`src/rtl/light_pattern_seq.sv`:
```
// Pattern table light sequencer with auto-forward/reverse, hold and manual step modes.
// Build option DEFAULT_PATTERNS_EN: table resets to the 95/A9, A9/95, 99/99, A5/A5 set instead of zeros.
module light_pattern_seq #(
    parameter int WIDTH   = 8,
    parameter int NUM_PAT = 4,
    parameter int TICKS   = 6250000
) (
    input  logic             clock,
    input  logic             reset,
    input  logic             enable,
    input  logic [1:0]       mode,
    input  logic             step,
    input  logic             wr_en,
    input  logic [3:0]       wr_addr,
    input  logic [WIDTH-1:0] wr_green,
    input  logic [WIDTH-1:0] wr_red,
    output logic [WIDTH-1:0] green,
    output logic [WIDTH-1:0] red,
    output logic [3:0]       pat_idx,
    output logic             adv
);

    localparam int IW = $clog2(NUM_PAT);
    localparam int PW = $clog2(TICKS);
    localparam logic [PW-1:0] PRESC_LAST = PW'(TICKS - 1);
    localparam logic [IW-1:0] IDX_LAST   = IW'(NUM_PAT - 1);

    localparam logic [1:0] MODE_FWD  = 2'b00;
    localparam logic [1:0] MODE_REV  = 2'b01;
    localparam logic [1:0] MODE_HOLD = 2'b10;

`ifdef DEFAULT_PATTERNS_EN
    function automatic logic [WIDTH-1:0] dflt_g(input int k);
        logic [7:0] v;
        case (k % 4)
            0:       v = 8'h95;
            1:       v = 8'hA9;
            2:       v = 8'h99;
            default: v = 8'hA5;
        endcase
        return WIDTH'(v);
    endfunction

    function automatic logic [WIDTH-1:0] dflt_r(input int k);
        logic [7:0] v;
        case (k % 4)
            0:       v = 8'hA9;
            1:       v = 8'h95;
            2:       v = 8'h99;
            default: v = 8'hA5;
        endcase
        return WIDTH'(v);
    endfunction
`endif

    logic [WIDTH-1:0] tbl_g [NUM_PAT];
    logic [WIDTH-1:0] tbl_r [NUM_PAT];

    logic [PW-1:0] presc, presc_nxt;
    logic [IW-1:0] idx, idx_nxt, idx_fwd, idx_rev;
    logic          adv_nxt;
    logic          step_d;
    logic          step_rise;

    assign step_rise = step & ~step_d;
    assign idx_fwd   = (idx == IDX_LAST) ? '0 : idx + IW'(1);
    assign idx_rev   = (idx == '0) ? IDX_LAST : idx - IW'(1);
    assign pat_idx   = 4'(idx);

    always_ff @(posedge clock or negedge reset) begin
        if (!reset) begin
            presc  <= '0;
            idx    <= '0;
            adv    <= 1'b0;
            step_d <= 1'b0;
        end else begin
            presc  <= presc_nxt;
            idx    <= idx_nxt;
            adv    <= adv_nxt;
            step_d <= step;
        end
    end

    // Disable parks at entry 0 silently; adv only marks real advances.
    always_comb begin
        presc_nxt = presc;
        idx_nxt   = idx;
        adv_nxt   = 1'b0;
        if (!enable) begin
            presc_nxt = '0;
            idx_nxt   = '0;
        end else begin
            case (mode)
                MODE_FWD, MODE_REV: begin
                    if (presc == PRESC_LAST) begin
                        presc_nxt = '0;
                        idx_nxt   = (mode == MODE_REV) ? idx_rev : idx_fwd;
                        adv_nxt   = 1'b1;
                    end else begin
                        presc_nxt = presc + PW'(1);
                    end
                end
                MODE_HOLD: begin
                    presc_nxt = presc;
                end
                default: begin
                    presc_nxt = '0;
                    if (step_rise) begin
                        idx_nxt = idx_fwd;
                        adv_nxt = 1'b1;
                    end
                end
            endcase
        end
    end

    // Addresses beyond the table never match any entry, so they are dropped.
    always_ff @(posedge clock or negedge reset) begin
        if (!reset) begin
            for (int k = 0; k < NUM_PAT; k++) begin
`ifdef DEFAULT_PATTERNS_EN
                tbl_g[k] <= dflt_g(k);
                tbl_r[k] <= dflt_r(k);
`else
                tbl_g[k] <= '0;
                tbl_r[k] <= '0;
`endif
            end
        end else begin
            for (int k = 0; k < NUM_PAT; k++) begin
                if (wr_en && (wr_addr == 4'(k))) begin
                    tbl_g[k] <= wr_green;
                    tbl_r[k] <= wr_red;
                end
            end
        end
    end

    always_ff @(posedge clock or negedge reset) begin
        if (!reset) begin
`ifdef DEFAULT_PATTERNS_EN
            green <= dflt_g(0);
            red   <= dflt_r(0);
`else
            green <= '0;
            red   <= '0;
`endif
        end else begin
            green <= tbl_g[idx];
            red   <= tbl_r[idx];
        end
    end

endmodule

```
`config.mk`:
```
export PLATFORM = ihp-sg13g2
export DESIGN_NAME = light_pattern_seq
export DESIGN_NICKNAME = d
export VERILOG_FILES = /design/src/rtl/light_pattern_seq.sv
export SDC_FILE = /design/constraint.sdc
export NUM_CORES = 1
export LEC_CHECK = 0
export BUFFER_PORTS_ARGS = -buffer_cell sg13g2_buf_2
export CORE_MARGIN = 24
export CORE_UTILIZATION = 44
export CTS_BUF_LIST = sg13g2_buf_8 sg13g2_buf_16
export CTS_CLUSTER_SIZE = 5
export DETAILED_ROUTE_END_ITERATION = 8
export GPL_ROUTABILITY_DRIVEN = 0
export SLEW_MARGIN = 20
export SYNTH_ARGS = -nofsm -noshare
export SYNTH_HDL_FRONTEND = slang
export SYNTH_SLANG_ARGS = --single-unit
```
`constraint.sdc`:
```
create_clock -name clock -period 1.6 [get_ports clock]
set_clock_uncertainty 0.15 [all_clocks]
set_input_delay 0.16 -clock clock [delete_from_list [all_inputs] [get_ports clock]]
set_output_delay 0.16 -clock clock [all_outputs]
set_load 0.02 [all_outputs]
```
==> results of run 1 <==
==> timing repair <==
item / in CTS / in global routing
setup endpoints to repair: 0 / 0
hold buffers: 19 / 0
endpoints found under the hold margin: 66 / 0
==> synth_stat cells (all sizes together) <==
master / instances
and2: 9
nand3b: 2
or4: 2
and4: 3
and3: 2
nand2b: 6
nand4: 17
nor4: 3
or3: 4
a21o: 2
or2: 1
mux2: 67
dfrbpq: 107
nand2: 17
inv: 16
nor3: 7
a21oi: 8
a22oi: 9
nand3: 21
nor2: 12
nor2b: 6
xnor2: 2
mux4: 16
buf: 32
tielo: 1
o21ai: 14
==> metrics by stage <==
stage               utilization  hold slack [ns]  area (µm²)
floorplan                     -           0.0422        9010
global placement          0.471            0.108        9430
detailed placement        0.471            0.108        9430
CTS                       0.526         0.000699       10500
global route              0.526          0.00320       10500
finish                    0.526           0.0148       10500
==> per-layer routing <==
layer | GRT usage | share of wire | vias to the layer above
Metal2 | 0.133 | 0.52 | 1527
Metal1 | - | - | 1692
Metal3 | 0.0955 | 0.47 | 29
Metal5 | 0 | 0 | -
Metal4 | 0 | 0.0075 | 0
==> power breakdown <==
group / switching [mW] / internal (mW)
combinational: 0.270 / 0.391
sequential: 0.148 / 4.25
clock: 0.738 / 1.50
total: 1.16 / 6.15
==> registers in the layout (all words and copies together) (netlist names) <==
register and flops:
presc 23, adv 1, idx 2, tbl_g 32, step_d 1, green 8, red 8, tbl_r 32
==> how the worst min path moves through the flow <==
stage / from / end / cells after the start
2_1_floorplan: step / step_d / 0
3_3_place_gp: step / step_d / 1
3_5_place_dp: step / step_d / 1
4_1_cts: reset / tbl_g[30] / 2
5_1_grt: reset / tbl_g[22] / 2
6_report: reset / tbl_g[30] / 2
==> layout make-up <==
cell class	count	area, µm²	share of cell area
Clock buffer	17	749	0.0713
Multi-Input combinational cell	230	3250	0.309
Tie cell	2	14.5	0.00138
Clock inverter	5	27.2	0.00259
Inverter	16	87.1	0.00828
Sequential cell	107	5240	0.499
Timing Repair Buffer	113	1140	0.109
==> kinds of logic (layout without fill, tap and decap cells) <==
logic type	count (synthesis)	after routing
mux	83	83
compound gates	33	33
buf+inv	48	151
xor+xnor	2	2
simple gates	112	112
flops	107	107
other cells	1	2
==> cells in the final DEF, fill, tap and decap left out, drive strengths merged <==
cell type,count
buf,111
dfrbpq,107
mux2,67
inv,21
nand3,21
dlygate4sd3,19
nand2,17
nand4,17
mux4,16
o21ai,14
nor2,12
and2,9
a22oi,9
a21oi,8
nor3,7
nor2b,6
nand2b,6
or3,4
nor4,3
and4,3
and3,2
nand3b,2
or4,2
xnor2,2
a21o,2
tielo,2
or2,1
==> insert_results.sql, run 1 <==
INSERT INTO impl_metrics (metric_group, metric, value, unit) VALUES
('drt', 'detail_route.wl_per_cell', '29.9', 'µm'),
('global_route', 'globalRoute.totalOverflow', '0', ''),
('run_status', 'outcome', 'complete, but fails checks', ''),
('clocking', 'clk_root_buffer_cell', 'sg13g2_buf_8', ''),
('synth', 'post-synth-top-area-cell', 'sg13g2_dfrbpq_1', ''),
('clocking', 'numClockSinks', '107', ''),
('clocking', 'post-cts-setup-buffer-count', '0', ''),
('die', 'floorplan.die.height', '191', 'µm'),
('setup_path', 'critPathRequiredTime', '1.62', 'ns'),
('drt', 'wl_metal3', '6950', 'µm'),
('min_path', 'hold_path_class', 'primary input to asynchronous set/reset pin', ''),
('sta', 'setup_violations', '0', ''),
('pwr', 'irDropWorstVdd', '7510', 'µV'),
('die', 'initial_core_util', '0.450', ''),
('global_route', 'grt_usage', '0.0561', ''),
('setup_path', 'critPathArrivalTime', '1.49', 'ns'),
('drt', 'metal4WireLength', '110', 'µm'),
('setup_path', 'crit_family', 'simple AND/OR/NAND/NOR gates', ''),
('sta', 'setup_slack', '0.136', 'ns'),
('placed_design', 'placedCellCount', '449', ''),
('synth', 'yosys.area_share.simple', '0.120', ''),
('drt', 'routed_wirelength', '14600', 'µm'),
('drt', 'metal2Wirelength', '7580', 'µm'),
('finish', 'num-fill-cells', '1040', ''),
('synth', 'synth_comb_area_leader', 'multiplexers', ''),
('run_status', 'failed_checks', 'fanout limit', ''),
('finish', 'instances_no_fill', '490', ''),
('die', 'dieArea', '36500', 'µm²'),
('die', 'n_tap_cell', '0', ''),
('synth', 'syn-cell-area', '9000', 'µm²'),
('synth', 'synth-compound-area-share', '0.0358', ''),
('setup_path', 'timing.critical_path.fanout_max', '8', ''),
('drt', 'vias', '3248', ''),
('synth', 'synthesis.area_per_instance', '23.3', 'µm²'),
('sta', 'fin_crit', '1.46', 'ns'),
('synth', 'synth_cell_types', '33', ''),
('finish', 'nets', '514', ''),
('setup_path', 'ordered_list_of_cells_on_the_worst_path', 'and4_1 -> nand4_1 -> or3_1 -> buf_1 -> nand4_1 -> a22oi_1', ''),
('run', 'drv.max_cap_violation_count', '0', ''),
('synth', 'synth.area.mux_share', '0.203', ''),
('sta', 'max_fanout_violation_count', '1', ''),
('sta', 'finalSetupTns', '0', 'ns'),
('clocking', 'htree_num_levels', '4', ''),
('sta', 'max-slew-margin-rel', '0.875', ''),
('placed_design', 'dpl.hpwl', '10800', 'µm'),
('setup_path', 'crit_path_max_incr_delay', '0.24', 'ns'),
('setup_path', 'timing.critical_path.mode_cell', 'sg13g2_nand4_1', ''),
('setup_path', 'crit_slowest_cell', 'sg13g2_and4_1', ''),
('drt', 'drt_first_iter_violations', '148', ''),
('die', 'die-width', '191', 'µm'),
('drt', 'firstDrtPassIters', '4', ''),
('finish', 'diodes', '0', ''),
('setup_path', 'critPathLaunch', 'presc[12]', ''),
('setup_path', 'r2r.worst_path.cells', '6', ''),
('setup_path', 'r2r-end', 'presc[18]', ''),
('synth', 'synth-seq-area-share', '0.582', ''),
('pwr', 'power_density', '695', 'nW/µm²'),
('pwr', 'power_leakage', '673', 'nW'),
('clocking', 'cts-resized-gates', '0', ''),
('global_route', 'grt_start_max_net_pins', '17', ''),
('setup_path', 'timing.setup.critical_path_class', 'flip-flop to flip-flop', ''),
('sta', 'fin_crit_sh', '0.915', ''),
('clocking', 'path_clk_slew', '0.03', 'ns'),
('global_route', 'grt_pass1_vias', '3580', ''),
('sta', 'worst-slew-pin-transition', '0.313', 'ns'),
('clocking', 'clk_path_buf_depth', '2', ''),
('synth', 'yosys.area.top_type_share', '0.582', ''),
('finish', 'layout-drive-gt1-share', '0.159', ''),
('synth', 'post_synth_xor_area_fraction', '0.00322', ''),
('setup_path', 'timing.critical_path.to_type', 'flip-flop', ''),
('finish', 'synthToLayoutAreaGrowth', '16.8', '%');
No activity file was read; power rests on OpenSTA's default activity.
==> inputs of run 2 (changes only) <==
--- a/config.mk
+++ b/config.mk
@@ -7,7 +7,7 @@
 export LEC_CHECK = 0
 export BUFFER_PORTS_ARGS = -buffer_cell sg13g2_buf_2
 export CORE_MARGIN = 24
-export CORE_UTILIZATION = 44
+export CORE_UTILIZATION = 40
 export CTS_BUF_LIST = sg13g2_buf_8 sg13g2_buf_16
 export CTS_CLUSTER_SIZE = 5
 export DETAILED_ROUTE_END_ITERATION = 8
==> insert_results.sql, run 2 (synthesized netlist as in run 1, its figures left out) <==
INSERT INTO impl_metrics (metric_group, metric, value, unit) VALUES
('run_status', 'outcome', 'complete, but fails checks', ''),
('run_status', 'failed_checks', 'fanout limit', ''),
('finish', 'reg.largest.list', 'tbl_g x32, tbl_r x32, presc x23', ''),
('die', 'placement_rows', '39', ''),
('die', 'initial_core_util', '0.408', ''),
('finish', 'synthToLayoutAreaGrowth', '17.2', '%'),
('sta', 'setup_slack', '0.102', 'ns'),
('pwr', 'power_density', '695', 'nW/µm²'),
('setup_path', 'timing.setup.critical_path_class', 'flip-flop to flip-flop', ''),
('clocking', 'clock_latency_late_sink', '0.29', 'ns'),
('finish', 'final_cell_mix', 'sg13g2_dfrbpq_1 (107), sg13g2_mux2_1 (67), sg13g2_buf_2 (53), sg13g2_buf_1 (41)', ''),
('global_route', 'globalRoute.totalOverflow', '0', ''),
('sta', 'finalSetupTns', '0', 'ns'),
('clocking', 'clk_path_buf_depth', '2', ''),
('drt', 'routed_wirelength', '14900', 'µm'),
('drt', 'wl_metal3', '6870', 'µm'),
('clocking', 'path_clk_slew', '0.03', 'ns'),
('finish', 'finish.utilization', '0.478', ''),
('clocking', 'cts-resized-gates', '0', ''),
('drt', 'drt_first_iter_violations', '130', ''),
('drt', 'metal4WireLength', '241', 'µm'),
('pwr', 'power_leakage', '795', 'nW'),
('finish', 'diodes', '0', ''),
('run', 'drv.max_cap_violation_count', '0', ''),
('global_route', 'grt_start_max_net_pins', '17', ''),
('setup_path', 'setup.reg_to_reg.worst_slack', '0.10', 'ns'),
('die', 'area_of_the_core_region', '22100', 'µm²'),
('placed_design', 'dpl.hpwl', '11200', 'µm'),
('setup_path', 'cp-start-kind', 'flip-flop', ''),
('sta', 'final-hold-violation-count', '0', ''),
('setup_path', 'critPathRequiredTime', '1.61', 'ns'),
('sta', 'max_fanout_violation_count', '1', ''),
('drt', 'vias', '3320', ''),
('sta', 'fin_crit_sh', '0.936', ''),
('sta', 'rsz0062_at_grt', 'false', ''),
('clocking', 'htree_num_levels', '4', ''),
('min_path', 'hold_path_class', 'primary input to flip-flop', ''),
('finish', 'layout-drive-gt1-share', '0.158', ''),
('drt', 'detail_route.wl_per_cell', '30.2', 'µm'),
('placed_design', 'place_worst_setup_slack', '0.0968', 'ns'),
('die', 'n_tap_cell', '0', ''),
('sta', 'worst-slew-pin-transition', '0.321', 'ns'),
('placed_design', 'place.port_buffers', '45', ''),
('global_route', 'grt_usage', '0.0536', ''),
('sta', 'max-slew-margin-rel', '0.872', ''),
('clocking', 'cts_inserted_buffers', '17', ''),
('finish', 'nets', '519', ''),
('drt', 'antenna_violating_nets_post_route', '0', ''),
('finish', 'most_common_cell_after_layout_fill_and_taps_aside', 'sg13g2_dfrbpq_1', ''),
('clocking', 'clk_root_buffer_cell', 'sg13g2_buf_8', ''),
('drt', 'drc', '0', ''),
('sta', 'fin_crit', '1.50', 'ns'),
('global_route', 'grt_pass1_vias', '3583', ''),
('pwr', 'irDropWorstVdd', '5920', 'µV'),
('clocking', 'numClockSinks', '107', ''),
('global_route', 'antenna_found_initial', '0', ''),
('drt', 'routed_via_density', '6.71', ''),
('sta', 'setup_violations', '0', ''),
('setup_path', 'critPathArrivalTime', '1.51', 'ns'),
('sta', 'maxClockFrequency', '0.667', 'GHz'),
('die', 'die-width', '198', 'µm'),
('drt', 'metal2Wirelength', '7820', 'µm'),
('clocking', 'clock_tree_from_tritoncts', 'built', ''),
('setup_path', 'timing.critical_path.to_type', 'flip-flop', ''),
('die', 'dieArea', '39200', 'µm²'),
('global_route', 'grt_first_pass_wirelength', '24000', 'µm'),
('die', 'floorplan.die.height', '198', 'µm'),
('sta', 'finalMaxSlewViolations', '0', ''),
('setup_path', 'timing.critical_path.fanout_max', '6', ''),
('drt', 'firstDrtPassIters', '4', ''),
('die', 'boundaryPins', '48', '');
## run 2: cell type report
type	instances	area, µm²
Clock buffer	17	749
Multi-Input combinational cell	230	3250
Clock inverter	5	27.2
Timing Repair Buffer	118	1180
Inverter	16	87.1
Sequential cell	107	5240
Tie cell	2	14.5
Fill cell	1225	11500
## run 2: critical path, stage by stage (launching register included)
cell	delay, ns
sg13g2_dfrbpq_1	0.24
sg13g2_and4_1	0.24
sg13g2_nand4_1	0.21
sg13g2_or3_1	0.24
sg13g2_buf_2	0.14
sg13g2_nand4_1	0.05
sg13g2_nand3_1	0.10
## run 2: per-layer routing
metal / track usage / up-vias / part of all wire
Metal3: 0.0868 / 57 / 0.46
Metal5: 0 / - / 0
Metal4: 0.000227 / 0 / 0.016
Metal2: 0.132 / 1557 / 0.52
Metal1: - / 1706 / -
## run 2: final timing paths
check,startpoint,to,depth (start not counted)
worst min register to register,presc[21],presc[21],2
min in group asynchronous,reset,tbl_g[15],2
worst max register to register,presc[1],presc[20],6
worst min-delay path,wr_addr[0],tbl_g[5],3
worst max-delay path,presc[1],presc[20],6
max in group asynchronous,reset,red[5],4
## run 2: per-stage QoR
step | total power, mW | hold WS (ns) | instance area, µm² | cells
2_1_floorplan | 4.80 | 0.0422 | 9010 | 387
3_3_place_gp | 5.05 | 0.112 | 9460 | 453
3_5_place_dp | 5.08 | 0.111 | 9460 | 453
4_1_cts | 7.38 | 0.0339 | 10500 | 494
5_1_grt | 7.56 | 0.0494 | 10600 | 495
6_report | 7.33 | 0.0420 | 10600 | 495
## run 2: timing repair
item                                   CTS  global route
endpoints found under the hold margin   70             0
setup buffers                            0             1
hold buffers                            19             0
setup endpoints to repair                0             6
## run 2: report_power, final
| group | switching [mW] | internal, mW | total, mW |
|---|---|---|---|
| sequential | 0.159 | 4.25 | 4.41 |
| combinational | 0.264 | 0.389 | 0.653 |
| clock | 0.766 | 1.51 | 2.27 |
| total | 1.19 | 6.14 | 7.33 |
==> inputs of run 3 (changes only) <==
--- a/config.mk
+++ b/config.mk
@@ -5,6 +5,7 @@
 export SDC_FILE = /design/constraint.sdc
 export NUM_CORES = 1
 export LEC_CHECK = 0
+export ABC_AREA = 1
 export BUFFER_PORTS_ARGS = -buffer_cell sg13g2_buf_2
 export CORE_MARGIN = 24
 export CORE_UTILIZATION = 40
==> insert_results.sql, run 3 <==
INSERT INTO impl_metrics (metric_group, metric, value, unit) VALUES
('setup_path', 'critPathRequiredTime', '1.62', 'ns'),
('finish', 'multi_input_area', '2800', 'µm²'),
('global_route', 'grt_use_metal3', '0.0946', ''),
('clocking', 'clock_latency_late_sink', '0.29', 'ns'),
('global_route', 'grt_pass1_vias', '4034', ''),
('pwr', 'netSwitchingPower', '1.36', 'mW'),
('die', 'floorplan.die.height', '193', 'µm'),
('sta', 'worst-slew-pin-transition', '0.248', 'ns'),
('run', 'drv.max_cap_violation_count', '0', ''),
('setup_path', 'timing.critical_path.to_type', 'flip-flop', ''),
('pwr', 'power.sequential.fraction', '0.593', ''),
('sta', 'setup_violations', '1', ''),
('finish', 'final_design_area_no_fill', '10400', 'µm²'),
('synth', 'synthTopCellsByCount', 'sg13g2_o21ai_1 (112), sg13g2_dfrbpq_1 (107), sg13g2_nand2_1 (103), sg13g2_inv_1 (47), sg13g2_nor2_1 (38)', ''),
('clocking', 'cts_inserted_buffers', '17', ''),
('global_route', 'grt_use_metal2', '0.138', ''),
('pwr', 'irDropWorstVdd', '7970', 'µV'),
('min_path', 'hold_path_class', 'primary input to flip-flop', ''),
('sta', 'maxClockFrequency', '0.611', 'GHz'),
('run_status', 'outcome', 'complete, but fails checks', ''),
('synth', 'synth-warning-count', '1', ''),
('global_route', 'globalRoute.totalOverflow', '0', ''),
('synth', 'syn-cell-area', '8440', 'µm²'),
('sta', 'rsz0062_at_grt', 'true', ''),
('drt', 'metal4WireLength', '205', 'µm'),
('drt', 'wl_metal3', '6860', 'µm'),
('sta', 'finalSetupTns', '-0.0367', 'ns'),
('synth', 'yosys.area.top_type_share', '0.621', ''),
('sta', 'max-slew-margin-rel', '0.901', ''),
('placed_design', 'dpl.hpwl', '11500', 'µm'),
('sta', 'finalMaxSlewViolations', '0', ''),
('global_route', 'grt_start_max_net_pins', '17', ''),
('sta', 'final-hold-violation-count', '0', ''),
('drt', 'routed_via_density', '6.00', ''),
('global_route', 'antenna_found_initial', '0', ''),
('global_route', 'grt_first_pass_wirelength', '24700', 'µm'),
('placed_design', 'placedInstanceArea', '9150', 'µm²'),
('synth', 'dominantRegCellSynth', 'sg13g2_dfrbpq_1', ''),
('sta', 'fin_crit_sh', '1.02', ''),
('sta', 'setup_slack', '-0.0367', 'ns'),
('placed_design', 'place.port_buffers', '45', ''),
('synth', 'syn_inst', '503', ''),
('pwr', 'power_density', '712', 'nW/µm²'),
('global_route', 'grt_usage', '0.0570', ''),
('run_status', 'failed_checks', 'fanout limit, setup timing', ''),
('pwr', 'combinationalPowerShare', '0.102', ''),
('drt', 'vias', '3850', ''),
('finish', 'area.sequential', '5250', 'µm²'),
('setup_path', 'timing.setup.critical_path_class', 'flip-flop to flip-flop', ''),
('drt', 'drt_first_iter_violations', '144', ''),
('setup_path', 'crit_slowest_cell', 'sg13g2_dfrbpq_2', ''),
('drt', 'firstDrtPassIters', '4', ''),
('setup_path', 'critPathArrivalTime', '1.66', 'ns'),
('drt', 'drc', '0', ''),
('finish', 'nets', '666', ''),
('synth', 'post-synth-top-area-cell', 'sg13g2_dfrbpq_1', ''),
('clocking', 'clock_tree_from_tritoncts', 'built', ''),
('finish', 'reg.largest.list', 'tbl_g x32, tbl_r x32, presc x23', ''),
('pwr', 'netSwitchingFraction', '0.183', ''),
('synth', 'synth_cell_types', '20', ''),
('sta', 'max_fanout_violation_count', '1', ''),
('sta', 'fin_crit', '1.64', 'ns'),
('synth', 'synth-seq-area-share', '0.621', ''),
('drt', 'antenna_violating_nets_post_route', '0', ''),
('die', 'area_of_the_core_region', '20300', 'µm²'),
('pwr', 'power', '7.39', 'mW'),
('sta', 'finalHoldWorstSlack', '0.0287', 'ns'),
('pwr', 'power_leakage', '682', 'nW'),
('clocking', 'clk_path_buf_depth', '2', ''),
('pwr', 'clk_pwr_share', '0.305', ''),
('finish', 'final_cell_mix', 'sg13g2_o21ai_1 (112), sg13g2_nand2_1 (100), sg13g2_dfrbpq_1 (100), sg13g2_buf_1 (68), sg13g2_inv_1 (52)', ''),
('global_route', 'top_usage_layer', 'Metal2', ''),
('setup_path', 'ordered_list_of_cells_on_the_worst_path', 'nand2_2 -> nor2_2 -> nand4_1 -> nor3_2 -> nand4_1 -> buf_2 -> nor3_2 -> nand3_1 -> nand2b_1 -> nor2b_2', ''),
('finish', 'num-fill-cells', '1156', ''),
('finish', 'diodes', '0', ''),
('setup_path', 'crit_path_max_incr_delay', '0.20', 'ns'),
('die', 'initial_core_util', '0.416', ''),
('die', 'dieArea', '37400', 'µm²'),
('finish', 'synthToLayoutAreaGrowth', '23.0', '%'),
('die', 'boundaryPins', '48', ''),
('setup_path', 'crit_family', 'simple AND/OR/NAND/NOR gates', ''),
('die', 'die-width', '193', 'µm'),
('drt', 'metal2Wirelength', '8630', 'µm'),
('die', 'placement_rows', '37', ''),
('synth', 'netlist_top_cells_area', 'sg13g2_dfrbpq_1 (62%), sg13g2_o21ai_1 (12%), sg13g2_nand2_1 (8.9%)', ''),
('global_route', 'grt_util_metal4', '0', ''),
('setup_path', 'timing.critical_path.fanout_max', '4', ''),
('placed_design', 'place_worst_setup_slack', '0.0492', 'ns'),
('drt', 'detail_route.wl_per_cell', '24.4', 'µm'),
('synth', 'synth.ff_latch_count', '107', ''),
('finish', 'most_common_cell_after_layout_fill_and_taps_aside', 'sg13g2_o21ai_1', ''),
('drt', 'routed_wirelength', '15700', 'µm'),
('clocking', 'numClockSinks', '107', ''),
('setup_path', 'cp-start-kind', 'flip-flop', ''),
('synth', 'yosys.cell_count.top_type', 'sg13g2_o21ai_1', ''),
('clocking', 'htree_num_levels', '4', ''),
('die', 'n_tap_cell', '0', ''),
('finish', 'layout-drive-gt1-share', '0.136', ''),
('clocking', 'path_clk_slew', '0.03', 'ns'),
('synth', 'synthesis.area_per_instance', '16.8', 'µm²'),
('clocking', 'clk_root_buffer_cell', 'sg13g2_buf_8', ''),
('setup_path', 'timing.critical_path.buf_inv', '1', ''),
('pwr', 'cell_internal_pwr', '6.04', 'mW');
-- run 3: worst paths after layout --
path                        endpoint     start  slack, ns  depth (start not counted)
max in group asynchronous   presc[1]     reset       0.49                          4
max reg2reg                presc[22]  presc[2]      -0.04                         10
max                        presc[22]  presc[2]      -0.04                         10
min reg2reg                 tbl_r[2]  tbl_r[2]       0.14                          2
min                         presc[8]   mode[1]       0.03                          4
min in group asynchronous  tbl_r[21]     reset       0.28                          2
-- run 3: power by group through the flow --
stage / Sequential [mW] / Clock [mW] / Combinational [mW]
after CTS: 4.38 / 2.29 / 0.765
final: 4.39 / 2.26 / 0.751
after floorplan: 4.45 / 0 / 0.355
after global routing: 4.42 / 2.38 / 0.852
after global placement: 4.40 / 0 / 0.716
after detailed placement: 4.41 / 0 / 0.730
-- run 3: layer usage --
metal / up-vias / part of all wire
Metal5: - / 0
Metal4: 0 / 0.013
Metal3: 55 / 0.44
Metal2: 1761 / 0.55
Metal1: 2034 / -
-- run 3: worst min-delay path: cells and delay by family --
kind	cells	cell delay, ns
AOI/OAI and AO/OA	1	0.06
and+or+nand+nor	2	0.15
buffers and inverters	1	0.07
-- run 3: logic make-up (layout without fill, tap and decap cells) --
kind of cell / Yosys count / after routing / synth area share
simple gates: 188 / 188 / 0.176
compound gates: 137 / 137 / 0.151
flops: 107 / 107 / 0.621
buf+inv: 69 / 207 / 0.0492
other cells: 1 / 2 / 0.000860
xor+xnor: 1 / 1 / 0.00172
-- run 3: area by class of cell --
cell class,instances,area share
timing repair buffer,138,0.123
inverter,47,0.0246
sequential,107,0.506
multi-input combinational,326,0.270
tie,2,0.00140
clock inverter,5,0.00262
clock buffer,17,0.0722
-- run 3: what timing repair did --
item / CTS / global route
resized for setup: 0 / 14
setup endpoints to repair: 0 / 8
setup buffers: 0 / 10
hold buffers: 21 / 0
endpoints found under the hold margin: 68 / 0
-- run 3: stage by stage --
step	utilization	instances
final	0.512	642
after global routing	0.512	642
after CTS	0.507	632
after detailed placement	0.451	589
after global placement	0.451	589
after floorplan	-	504
